$ cat src/rtl/driver_monitor_pkg.sv
// Shared driver-monitor types: escalation FSM states, lamp codes and the output decode.
// Latency: none (types and a pure function). Backpressure: not applicable.
package driver_monitor_pkg;

  typedef enum logic [2:0] {
    ST_IDLE   = 3'd0,
    ST_WARN   = 3'd1,
    ST_SNOOZE = 3'd2,
    ST_EMER   = 3'd3,
    ST_HOLD   = 3'd4,
    ST_CLEAR  = 3'd5
  } state_e;

  localparam logic [1:0] LAMP_OFF   = 2'b00;
  localparam logic [1:0] LAMP_AMBER = 2'b01;
  localparam logic [1:0] LAMP_RED   = 2'b11;

  typedef struct packed {
    logic       buzzer;
    logic [1:0] lamp;
    logic       hazard_on;
    logic       brake_req;
    logic       clear_req;
  } drive_t;

  // Moore decode of the driver/vehicle-facing outputs for a given state.
  function automatic drive_t decode_drive(input state_e st, input logic beep_hi);
    drive_t d;
    d = '0;
    case (st)
      ST_WARN: begin
        d.lamp   = LAMP_AMBER;
        d.buzzer = beep_hi;
      end
      ST_SNOOZE: d.lamp = LAMP_AMBER;
      ST_EMER, ST_HOLD: begin
        d.lamp      = LAMP_RED;
        d.buzzer    = 1'b1;
        d.hazard_on = 1'b1;
        d.brake_req = 1'b1;
      end
      ST_CLEAR: begin
        d.lamp      = LAMP_RED;
        d.clear_req = 1'b1;
      end
      default: d = '0;
    endcase
    return d;
  endfunction

endpackage

$ cat src/rtl/alert_escalation_ctrl_if.sv
// Evaluator/driver/brake-facing signal bundle of the alert escalation controller.
// Latency: none (wiring only). Backpressure: level signals, no flow control.
interface alert_escalation_ctrl_if;
  logic       warning;
  logic       emergency;
  logic       driver_ack;
  logic       brake_ack;
  logic       buzzer;
  logic [1:0] lamp;
  logic       hazard_on;
  logic       brake_req;
  logic       clear_req;
  logic       brk_fault;

  modport master (
    output warning, emergency, driver_ack, brake_ack,
    input  buzzer, lamp, hazard_on, brake_req, clear_req, brk_fault
  );

  modport slave (
    input  warning, emergency, driver_ack, brake_ack,
    output buzzer, lamp, hazard_on, brake_req, clear_req, brk_fault
  );
endinterface

$ cat src/rtl/alert_escalation_ctrl_cycle_timer.sv
// Saturating up-counter with clear and enable; done flags the last counted cycle before TC.
// Latency: count updates one cycle after enable. Backpressure: not applicable.
module cycle_timer #(
  parameter int unsigned TC = 4
) (
  input  logic clk_i,
  input  logic rst_ni,
  input  logic clr_i,
  input  logic en_i,
  output logic done_o
);
  localparam int unsigned W = $clog2(TC + 1);

  logic [W-1:0] cnt_q, cnt_d;

  always_comb begin
    cnt_d = cnt_q;
    if (clr_i)
      cnt_d = '0;
    else if (en_i && (cnt_q != W'(TC)))
      cnt_d = cnt_q + 1'b1;
  end

  always_ff @(posedge clk_i or negedge rst_ni) begin
    if (!rst_ni) cnt_q <= '0;
    else         cnt_q <= cnt_d;
  end

  // High on the cycle whose enabled increment would reach TC.
  assign done_o = (cnt_q == W'(TC - 1));

endmodule

$ cat src/rtl/alert_escalation_ctrl.sv
// Escalates evaluator warning/emergency into buzzer, lamp, braking handshake and re-arm pulse.
// Latency: outputs registered, 1 cycle after the sampling edge. Backpressure: none, level handshake.
module alert_escalation_ctrl
  import driver_monitor_pkg::*;
#(
  parameter int unsigned BEEP_ON    = 4,
  parameter int unsigned BEEP_OFF   = 4,
  parameter int unsigned WARN_TO    = 64,
  parameter int unsigned SNOOZE_CYC = 32,
  parameter int unsigned BRK_TO     = 16,
  parameter int unsigned ACK_HOLD   = 8
) (
  input  logic                   clk_i,
  input  logic                   rst_ni,
  alert_escalation_ctrl_if.slave bus
);
  localparam int unsigned BP = BEEP_ON + BEEP_OFF;
  localparam int unsigned BW = $clog2(BP + 1);

  state_e        state_q, state_d;
  logic [BW-1:0] beep_q, beep_d;
  drive_t        drive_q, drive_d;
  logic          fault_q, fault_set;
  logic          entry;
  logic          warn_done, snz_done, brk_done, ack_done;

  always_comb begin
    state_d   = state_q;
    fault_set = 1'b0;
    case (state_q)
      ST_IDLE: begin
        if (bus.emergency)    state_d = ST_EMER;
        else if (bus.warning) state_d = ST_WARN;
      end
      ST_WARN: begin
        if (bus.emergency)       state_d = ST_EMER;
        else if (!bus.warning)   state_d = ST_IDLE;
        else if (warn_done)      state_d = ST_EMER;
        else if (bus.driver_ack) state_d = ST_SNOOZE;
      end
      ST_SNOOZE: begin
        if (bus.emergency) state_d = ST_EMER;
        else if (snz_done) state_d = bus.warning ? ST_WARN : ST_IDLE;
      end
      ST_EMER: begin
        // A late ack on the timeout cycle still wins over the fault.
        if (bus.brake_ack) begin
          state_d = ST_HOLD;
        end else if (brk_done) begin
          state_d   = ST_HOLD;
          fault_set = 1'b1;
        end
      end
      ST_HOLD:  if (bus.driver_ack && ack_done) state_d = ST_CLEAR;
      ST_CLEAR: state_d = ST_IDLE;
      default:  state_d = ST_IDLE;
    endcase

    entry = (state_d != state_q);
    beep_d = '0;
    if (state_d == ST_WARN && !entry)
      beep_d = (beep_q == BW'(BP - 1)) ? '0 : beep_q + 1'b1;
    drive_d = decode_drive(state_d, beep_d < BW'(BEEP_ON));
  end

  always_ff @(posedge clk_i or negedge rst_ni) begin
    if (!rst_ni) begin
      state_q <= ST_IDLE;
      beep_q  <= '0;
      drive_q <= '0;
      fault_q <= 1'b0;
    end else begin
      state_q <= state_d;
      beep_q  <= beep_d;
      drive_q <= drive_d;
      if (fault_set) fault_q <= 1'b1;
    end
  end

  cycle_timer #(.TC(WARN_TO)) u_warn_tmr (
    .clk_i (clk_i), .rst_ni (rst_ni), .clr_i (entry),
    .en_i  (state_q == ST_WARN), .done_o (warn_done)
  );

  cycle_timer #(.TC(SNOOZE_CYC)) u_snz_tmr (
    .clk_i (clk_i), .rst_ni (rst_ni), .clr_i (entry),
    .en_i  (state_q == ST_SNOOZE), .done_o (snz_done)
  );

  cycle_timer #(.TC(BRK_TO)) u_brk_tmr (
    .clk_i (clk_i), .rst_ni (rst_ni), .clr_i (entry),
    .en_i  (state_q == ST_EMER), .done_o (brk_done)
  );

  // Any released cycle restarts the consecutive-acknowledge run.
  cycle_timer #(.TC(ACK_HOLD)) u_ack_tmr (
    .clk_i (clk_i), .rst_ni (rst_ni), .clr_i (entry || !bus.driver_ack),
    .en_i  (state_q == ST_HOLD && bus.driver_ack), .done_o (ack_done)
  );

  assign bus.buzzer    = drive_q.buzzer;
  assign bus.lamp      = drive_q.lamp;
  assign bus.hazard_on = drive_q.hazard_on;
  assign bus.brake_req = drive_q.brake_req;
  assign bus.clear_req = drive_q.clear_req;
  assign bus.brk_fault = fault_q;

endmodule

$ cat src/flat_wrapper.sv
// flat-port wrapper written by rule: the top's interface ports become plain ports
module alert_escalation_ctrl_flat import driver_monitor_pkg::*;
#(
  parameter int unsigned BEEP_ON    = 4,
  parameter int unsigned BEEP_OFF   = 4,
  parameter int unsigned WARN_TO    = 64,
  parameter int unsigned SNOOZE_CYC = 32,
  parameter int unsigned BRK_TO     = 16,
  parameter int unsigned ACK_HOLD   = 8
)
  (clk_i, rst_ni, bus_warning, bus_emergency, bus_driver_ack, bus_brake_ack, bus_buzzer, bus_lamp, bus_hazard_on, bus_brake_req, bus_clear_req, bus_brk_fault);
  alert_escalation_ctrl_if bus_i ();
  input  logic clk_i;
  input  logic rst_ni;
  input wire logic [$bits(bus_i.warning)-1:0] bus_warning;
  input wire logic [$bits(bus_i.emergency)-1:0] bus_emergency;
  input wire logic [$bits(bus_i.driver_ack)-1:0] bus_driver_ack;
  input wire logic [$bits(bus_i.brake_ack)-1:0] bus_brake_ack;
  output wire logic [$bits(bus_i.buzzer)-1:0] bus_buzzer;
  output wire logic [$bits(bus_i.lamp)-1:0] bus_lamp;
  output wire logic [$bits(bus_i.hazard_on)-1:0] bus_hazard_on;
  output wire logic [$bits(bus_i.brake_req)-1:0] bus_brake_req;
  output wire logic [$bits(bus_i.clear_req)-1:0] bus_clear_req;
  output wire logic [$bits(bus_i.brk_fault)-1:0] bus_brk_fault;
  assign bus_i.warning = bus_warning;
  assign bus_i.emergency = bus_emergency;
  assign bus_i.driver_ack = bus_driver_ack;
  assign bus_i.brake_ack = bus_brake_ack;
  assign bus_buzzer = bus_i.buzzer;
  assign bus_lamp = bus_i.lamp;
  assign bus_hazard_on = bus_i.hazard_on;
  assign bus_brake_req = bus_i.brake_req;
  assign bus_clear_req = bus_i.clear_req;
  assign bus_brk_fault = bus_i.brk_fault;
  alert_escalation_ctrl #(.BEEP_ON(BEEP_ON), .BEEP_OFF(BEEP_OFF), .WARN_TO(WARN_TO), .SNOOZE_CYC(SNOOZE_CYC), .BRK_TO(BRK_TO), .ACK_HOLD(ACK_HOLD)) u_core (.clk_i(clk_i), .rst_ni(rst_ni), .bus(bus_i));
endmodule
$ cat config.mk
export PLATFORM = ihp-sg13g2
export DESIGN_NAME = alert_escalation_ctrl_flat
export DESIGN_NICKNAME = d
export VERILOG_FILES = /design/src/rtl/driver_monitor_pkg.sv /design/src/rtl/alert_escalation_ctrl_if.sv /design/src/rtl/alert_escalation_ctrl_cycle_timer.sv /design/src/rtl/alert_escalation_ctrl.sv /design/src/flat_wrapper.sv
export SDC_FILE = /design/constraint.sdc
export NUM_CORES = 1
export LEC_CHECK = 0
export BUFFER_PORTS_ARGS = -buffer_cell sg13g2_buf_1
export CORE_MARGIN = 17
export CORE_UTILIZATION = 45
export CTS_BUF_LIST = sg13g2_buf_8
export DETAILED_ROUTE_END_ITERATION = 8
export HOLD_SLACK_MARGIN = 0.05
export PLACE_DENSITY = 0.64
export SYNTH_ARGS = -nofsm -noshare
export SYNTH_HDL_FRONTEND = slang
export SYNTH_SLANG_ARGS = --single-unit
export TNS_END_PERCENT = 5
$ cat constraint.sdc
create_clock -name clk_i -period 3.7 [get_ports clk_i]
set_clock_uncertainty 0.1 [all_clocks]
set_input_delay 0.74 -clock clk_i [delete_from_list [all_inputs] [get_ports clk_i]]
set_output_delay 0.74 -clock clk_i [all_outputs]
set_load 0.02 [all_outputs]
Word level (Yosys, flattened, before mapping)
Cells that the tools add are included.
- output and inout port bits: 7
- bits of input ports: 6
- bits in registers: 36
- logic and storage cells: 85
- $add $sub $neg: 5
- eq/ne operators: 19
- reduce and logical (&&, ||, !) cells: 18
- multiplexer cells: 30
- $lt $le $gt $ge: 1
- operator list (kind ; number):
    $mux 3 ; 11
    $mux 4 ; 4
    $pmux 3 s5 ; 1
    $mux 7 ; 2
    $eq 3x2->1 const B ; 4
    $mux 6 ; 2
    $mux 5 ; 2
    $eq 3x3->1 const B ; 3
    $add 4x1->4 const B ; 2
    $eq 4x3->1 const B ; 2
    $reduce_bool 2->1 ; 4
    $add 7x1->7 const B ; 1
    $eq 7x6->1 const B ; 1
    $logic_and 1x1->1 ; 7
    $ne 7x7->1 const B ; 1
    $add 6x1->6 const B ; 1
    $eq 3x1->1 const B ; 2
    $eq 6x5->1 const B ; 1
    $ne 6x6->1 const B ; 1
    $add 5x1->5 const B ; 1
    $eq 5x4->1 const B ; 1
    $mux 1 ; 5
    $ne 5x5->1 const B ; 1
    $lt 4x3->1 const B ; 1
    other kinds (10) ; 12

Longest topological paths before layout
Gate-level depths: netlist of the first run.
- depth after elaboration: 11
- gate-level depth with buffers: 8
- gate-level depth less buffers: 6

Modules after synthesis
Synthesis of the first run repeated with hierarchy kept, for this count alone.
- cell total of the unflattened synthesis: 186
- area total of the unflattened synthesis: 3206.0 um^2
- modules (own cells, without submodules) (module ; instances ; sequential area each (um^2) ; area an instance (um^2) ; cells each):
    alert_escalation_ctrl ; 1 ; 636.9 ; 1232.0 ; 73
    cycle_timer at u_core.u_warn_tmr ; 1 ; 342.9 ; 642.3 ; 37
    cycle_timer at u_core.u_snz_tmr ; 1 ; 293.9 ; 544.3 ; 32
    cycle_timer at u_core.u_brk_tmr ; 1 ; 244.9 ; 444.5 ; 26
    cycle_timer at u_core.u_ack_tmr ; 1 ; 196.0 ; 342.9 ; 18

Worst setup path after synthesis of the first run
OpenSTA, ideal clock, no wires.
- kind: input-to-reg
- from: input bus_driver_ack
- to: register u_core.u_ack_tmr.cnt_q[2]
- data required time: 3.465 ns
- cell stages on the path: 8
- setup time: 0.135 ns
- data arrival time: 1.591 ns
- buffers on the path: 2
- slack: 1.873 ns
- cells stage by stage: nor2b_1 o21ai_1 a21o_1 a221oi_1 buf_4 xnor2_1 buf_8 nor4_2
- word-level cells in the longest chain between the ends: 8
- elaborated cells on any way between the ends: 14
- those cells by class: eq/ne (1); mux (7); reduce/logical (6)
- RTL lines (item ; RTL line ; text):
    start: declaration ; flat_wrapper.sv:17 ; input wire logic [$bits(bus_i.driver_ack)-1:0] bus_driver_ack;
    $mux 3 ; alert_escalation_ctrl.sv:39 ; else if (bus.driver_ack) state_d = ST_SNOOZE;
    $mux 3 ; alert_escalation_ctrl.sv:38 ; else if (warn_done) state_d = ST_EMER;
    $mux 3 ; alert_escalation_ctrl.sv:37 ; else if (!bus.warning) state_d = ST_IDLE;
    $mux 3 ; alert_escalation_ctrl.sv:36 ; if (bus.emergency) state_d = ST_EMER;
    $pmux 3 s5 ; alert_escalation_ctrl.sv:30 ; case (state_q)
    $ne 3x3->1 ; alert_escalation_ctrl.sv:59 ; entry = (state_d != state_q);
    $logic_or 1x1->1 ; alert_escalation_ctrl.sv:97 ; .clk_i (clk_i), .rst_ni (rst_ni), .clr_i (entry || !bus.driver_ack),
    $mux 4 or $reduce_bool 2->1 (tied branches) ; -- ;
    end signal: assignment ; alert_escalation_ctrl_cycle_timer.sv:26 ; else cnt_q <= cnt_d;
    end: declaration ; alert_escalation_ctrl_cycle_timer.sv:14 ; logic [W-1:0] cnt_q, cnt_d;
Parallel ways exist; a longest one is shown, timed or not.
A chain may end at the register's enable or synchronous reset.

Worst setup path in the final report of the first run
- from: input bus_driver_ack
- to: register u_core.u_warn_tmr.cnt_q[1]
- word-level cells in the longest chain between the ends: 7
- elaborated cells on any way between the ends: 10
- those cells by class: eq/ne (1); mux (7); reduce/logical (2)
- RTL lines (item ; RTL line):
    $mux 3 ; alert_escalation_ctrl.sv:39
    $mux 3 ; alert_escalation_ctrl.sv:38
    $mux 3 ; alert_escalation_ctrl.sv:37
    $mux 3 ; alert_escalation_ctrl.sv:36
    $pmux 3 s5 * ; alert_escalation_ctrl.sv:30
    $ne 3x3->1 * ; alert_escalation_ctrl.sv:59
    $mux 7 or $reduce_bool 2->1 (tied branches) ; --
    end signal: assignment ; alert_escalation_ctrl_cycle_timer.sv:26
    end: declaration ; alert_escalation_ctrl_cycle_timer.sv:14
Every way passes the cells marked *; elsewhere a longest branch is shown, timed or not.

==> out/metrics.cfg, run 1 <==
[outcome]
status = finished clean

[timing]
timing.hold.ws_ns = 0.176
finalSetupViolCount = 0
period_needed_ns = 2.54
rsz0062_at_grt = no
period_share_pct = 68.6
drv_fanout = 0
timing.final.max_slew_violations = 0
setup_ws_ns = 1.16
fmax_mhz = 394
tightest_slew_ns = 0.532
hold_viol_final = 0
setup_tns_ns = 0
maxSlewHeadroom_pct = 78.8

[synthesis]
synth_area_mm2 = 0.00329
yosys_warnings = 1
yosys_register_bits = 35
syn_avg_cell_area_um2 = 17.0
ys_types = 27
syn_inst = 194
synth-seq-area-share_pct = 52.1
syn_nets = 200

[setup_path]
crit_fanout = 8
criticalPathCategory = primary input to flop
startpoint_type = primary input
end_kind = flop
cp.required_ns = 3.64
worstPathArrival_ns = 2.48

[floorplanning]
die_h_um = 120
dieArea_mm2 = 0.0143
tapCellCount = 0
rows = 22
io_pins = 13
fp.dieW_um = 120
core_area_mm2 = 0.00707
initial_core_util_pct = 46.6

[clock_network]
cts_buffers = 9
clockRootBuffer = buf_8
cts.clk_slew.worst_paths_ns = 0.03
holdBufCountCts = 0
cts_resized = 0
cts_setup_buffers = 0
htree_num_levels = 3
clk_latency_ns = 0.17
cts_tree = done
clockBufferDepth = 2
cts_num_sinks = 35

[global_route]
overflow = 0
antenna_found_initial = 0
grt_pass1_vias = 1499
grt_usage_pct = 5.28
grt_max_degree = 9
grt_first_pass_wirelength_um = 8470

[final_layout]
instances_no_fill = 225
multiInputGateArea_mm2 = 0.00137
drive_above_1_share_pct = 6.22
finalInstanceArea_mm2 = 0.00360
n_antenna_cell = 0
final_common_cell = dfrbpq_1
fin_nets = 228
final-seq-area_mm2 = 0.00171
nFillCells = 417
final_cell_mix = dfrbpq_1, nor3_1, buf_1
area_delta_synth_final_pct = 9.32

[worst_hold_path]
hold_path.class = flop to flop

[detailed_routing]
avgRoutedWirePerCell_um = 22.1
drc_errors = 0
first_pass_iters = 4
ant_nets = 0
via_per_inst = 6.23
routed_wirelength_um = 4980
drt_iter0_drc = 49
dr_total_vias = 1402

[pwr]
p_leak_nw = 229
vdd_drop_max_uv = 1960
p_per_area_mw_per_mm2 = 338

[placement]
hpwl_um = 3810
pre_cts_slack_ns = 1.03
place_inst = 211
io_buffers = 12
placed_cell_area_mm2 = 0.00336
gp_congestion = 0.452

[flow_run]
drv_cap = 0

power breakdown:
group / internal (mW) / switching [mW]
sequential: 0.594 / 0.0375
combinational: 0.0974 / 0.201
clock: 0.182 / 0.103
metal layers:
metal	vias to the layer above	part of all wire [%]	wire (um)	GRT usage [%]
Metal1	752	-	-	-
Metal2	642	56	2810	13.5
Metal3	8	43	2140	8.26
Metal4	0	0.52	26	0
Metal5	-	0	0	0
sequential cells by signal, summed over array words and instances, names as in the netlist:
register / cells
u_core.u_brk_tmr.cnt_q: 5
u_core.bus.brake_req: 1
u_core.u_ack_tmr.cnt_q: 4
u_core.u_snz_tmr.cnt_q: 6
u_core.u_warn_tmr.cnt_q: 7
u_core.beep_q: 4
u_core.bus.brk_fault: 1
u_core.state_q: 3
u_core.bus.clear_req: 1
u_core.bus.buzzer: 1
u_core.bus.lamp: 2
cell usage after synthesis:
library cell  instances  area, um^2
dfrbpq_1             35        1710
nor3_1               29         263
inv_1                16        87.1
nor2_1               16         116
xnor2_1              13         189
nand2_1              11        79.8
a21oi_1              10        90.7
nand3_1               8        72.6
nand2b_1              6        54.4
nor4_1                6        65.3
o21ai_1               6        54.4
xor2_1                6        87.1
nand4_1               4        43.5
a21o_1                3        38.1
and2_1                3        27.2
buf_1                 3        21.8
buf_8                 3        70.8
nor2b_1               3        27.2
a221oi_1              2        29.0
and3_1                2        25.4
nand3b_1              2        25.4
nor4_2                2        43.5
buf_4                 1        14.5
inv_4                 1        10.9
mux2_2                1        20.0
or2_1                 1        9.07
or2_2                 1        10.9
metrics by stage:
step | total power [mW] | util, %
5_1_grt | 1.28 | 50.9
6_report | 1.21 | 50.9
3_3_place_gp | 0.924 | 47.5
3_5_place_dp | 0.932 | 47.5
4_1_cts | 1.22 | 50.9
2_1_floorplan | 0.902 | -
final timing paths:
kind	startpoint	endpoint	slack, ns	cells after the start
max in group asynchronous	rst_ni	u_core.beep_q[3]	2.28	3
hold reg to reg	u_core.bus.brk_fault	u_core.bus.brk_fault	0.18	1
hold / removal	u_core.bus.brk_fault	u_core.bus.brk_fault	0.18	1
setup / recovery	bus_driver_ack	u_core.u_warn_tmr.cnt_q[1]	1.16	10
min in group asynchronous	rst_ni	u_core.u_ack_tmr.cnt_q[3]	0.77	1
setup reg to reg	u_core.u_brk_tmr.cnt_q[3]	u_core.u_warn_tmr.cnt_q[1]	1.47	9
cells by family (layout without fill, tap and decap cells):
| logic type | after synthesis | after routing | share of synthesized area (%) |
|---|---|---|---|
| AO/OA/AOI/OAI | 21 | 21 | 6.45 |
| multiplexers | 1 | 1 | 0.606 |
| XOR/XNOR | 19 | 19 | 8.38 |
| buffers and inverters | 24 | 55 | 6.23 |
| flip-flops | 35 | 35 | 52.1 |
| AND/OR/NAND/NOR | 94 | 94 | 26.2 |
worst max-delay path, stage by stage:
cell and delay [ns]:
buf_1 0.10, nor2b_1 0.13, o21ai_1 0.06, a21o_1 0.13
a221oi_1 0.35, xnor2_1 0.35, buf_1 0.20, buf_1 0.18
buf_1 0.17, nor3_1 0.07
area by class of cell:
| class | instances | share of cell area [%] |
|---|---|---|
| flip-flops and latches | 35 | 47.7 |
| multi-input cells | 135 | 38.1 |
| clock buffers | 9 | 5.90 |
| repair buffers | 24 | 4.84 |
| inverters | 17 | 2.72 |
| clock inverters | 5 | 0.756 |
(Power assumes the default switching activity.)
==> run 2, diff against run 1 <==
--- a/config.mk
+++ b/config.mk
@@ -11,7 +11,7 @@
 export CTS_BUF_LIST = sg13g2_buf_8
 export DETAILED_ROUTE_END_ITERATION = 8
 export HOLD_SLACK_MARGIN = 0.05
-export PLACE_DENSITY = 0.64
+export PLACE_DENSITY = 0.67
 export SYNTH_ARGS = -nofsm -noshare
 export SYNTH_HDL_FRONTEND = slang
 export SYNTH_SLANG_ARGS = --single-unit
==> constraint.sdc (replaced) <==
create_clock -name clk_i -period 2.2 [get_ports clk_i]
set_clock_uncertainty 0.1 [all_clocks]
set_input_delay 0.44 -clock clk_i [delete_from_list [all_inputs] [get_ports clk_i]]
set_output_delay 0.44 -clock clk_i [all_outputs]
set_load 0.02 [all_outputs]
==> out/metrics.cfg, run 2 (synthesized netlist as in run 1, its figures left out) <==
[outcome]
status = finished clean

[detailed_routing]
avgRoutedWirePerCell_um = 20.7
routed_wirelength_um = 4680
drc_errors = 0
drt_iter0_drc = 57
routedLengthmetal2_um = 2470
highest_layer = Metal4
dr_total_vias = 1372
via_per_inst = 6.07
ant_nets = 0
first_pass_iters = 4
wl_metal3_um = 2190
wl_metal4_um = 26

[clock_network]
cts.clk_slew.worst_paths_ns = 0.03
htree_num_levels = 3
cts_buffers = 9
cts_num_sinks = 35
cts_tree = done
clockBufferDepth = 2
cts_resized = 0
holdBufCountCts = 0
clk_latency_ns = 0.17
cts_setup_buffers = 0
clockRootBuffer = buf_8

[placement]
placed_cell_area_mm2 = 0.00337
hpwl_um = 3570
gp_congestion = 0.448
io_buffers = 12

[final_layout]
area_delta_synth_final_pct = 9.59
final_cell_mix = dfrbpq_1, nor3_1, buf_1
finalInstanceArea_mm2 = 0.00361
final_common_cell = dfrbpq_1
fin_nets = 229
largest_reg_flops = 7
top_regs = u_core.u_warn_tmr.cnt_q: 7 flops, u_core.u_snz_tmr.cnt_q: 6 flops, u_core.u_brk_tmr.cnt_q: 5 flops
regMostFlops = u_core.u_warn_tmr.cnt_q
n_antenna_cell = 0
drive_above_1_share_pct = 6.64

[worst_hold_path]
hold_depth = 1
hp-start = u_core.beep_q[3]
hold_path.class = flop to flop
hold_path_end = u_core.beep_q[3]

[setup_path]
crit_fanout = 7
rrSetupSlack_ns = 0.57
cp.required_ns = 2.14
r2r_end = u_core.u_warn_tmr.cnt_q[4]
criticalPathCategory = flop to flop
worstPathArrival_ns = 1.57
worstRegToRegCells = 7
end_kind = flop
startpoint_type = flop
r2r_start = u_core.state_q[0]

[timing]
rsz0062_at_grt = no
period_needed_ns = 1.63
maxSlewHeadroom_pct = 90.0
tightest_slew_ns = 0.250
setup_tns_ns = 0
hold_viol_final = 0
drv_fanout = 0
timing.final.max_slew_violations = 0
period_share_pct = 73.9
fmax_mhz = 615
finalSetupViolCount = 0

[floorplanning]
rows = 22
io_pins = 13
initial_core_util_pct = 46.6
die_h_um = 120
core_area_mm2 = 0.00707
tapCellCount = 0
dieArea_mm2 = 0.0143
fp.dieW_um = 120

[global_route]
grt_pass1_vias = 1452
antenna_found_initial = 0
grt_first_pass_wirelength_um = 8220
grt_max_degree = 9
overflow = 0
grt_usage_pct = 5.24

[flow_run]
drv_cap = 0

[pwr]
p_leak_nw = 231
vdd_drop_max_uv = 3490
total_power_mw = 2.04
p_per_area_mw_per_mm2 = 566

run 2: changes by cell type in the layout (fill, tap and decap cells not counted):
cell	before	now
buf_2	0	1
run 2: layout make-up:
| class | instances | area [um^2] |
|---|---|---|
| inverters | 17 | 98.0 |
| multi-input cells | 135 | 1370 |
| repair buffers | 25 | 183 |
| clock inverters | 5 | 27.2 |
| fillers | 414 | 3460 |
| clock buffers | 9 | 212 |
| flip-flops and latches | 35 | 1710 |
run 2: worst max path at each step:
| stage | end | startpoint | slack [ns] |
|---|---|---|---|
| final | u_core.u_warn_tmr.cnt_q[4] | u_core.state_q[0] | 0.57 |
| after global routing | u_core.u_ack_tmr.cnt_q[3] | u_core.state_q[0] | 0.38 |
| after CTS | u_core.u_warn_tmr.cnt_q[2] | u_core.state_q[0] | 0.56 |
| after detailed placement | u_core.u_warn_tmr.cnt_q[6] | bus_driver_ack | 0.42 |
| after global placement | u_core.u_warn_tmr.cnt_q[1] | bus_brake_ack | 0.49 |
| after floorplan | u_core.u_ack_tmr.cnt_q[2] | bus_driver_ack | 0.67 |
run 2: worst max-delay path, stage by stage, from the launching register on:
cell and delay (ns):
dfrbpq_1 0.27, buf_1 0.19, nor4_1 0.08, a21o_1 0.12
a221oi_1 0.18, xnor2_1 0.27, buf_1 0.22, nor3_1 0.08
run 2: per-layer routing:
| layer | track usage (%) | up-vias |
|---|---|---|
| Metal5 | 0 | - |
| Metal4 | 0 | 0 |
| Metal3 | 8.59 | 6 |
| Metal2 | 12.9 | 614 |
| Metal1 | - | 752 |
run 2: power by group:
| group | total [mW] | internal (mW) | switching, mW |
|---|---|---|---|
| sequential | 1.06 | 0.999 | 0.0608 |
| clock | 0.475 | 0.306 | 0.168 |
| combinational | 0.506 | 0.167 | 0.339 |
run 2: metrics by stage:
step / instances / hold slack, ns / setup slack, ns / util, %
3_3_place_gp: 212 / 0.173 / 0.489 / 47.7
2_1_floorplan: 194 / 0.159 / 0.673 / -
6_report: 226 / 0.178 / 0.574 / 51.1
4_1_cts: 226 / 0.181 / 0.561 / 51.1
3_5_place_dp: 212 / 0.174 / 0.419 / 47.7
5_1_grt: 226 / 0.199 / 0.376 / 51.1
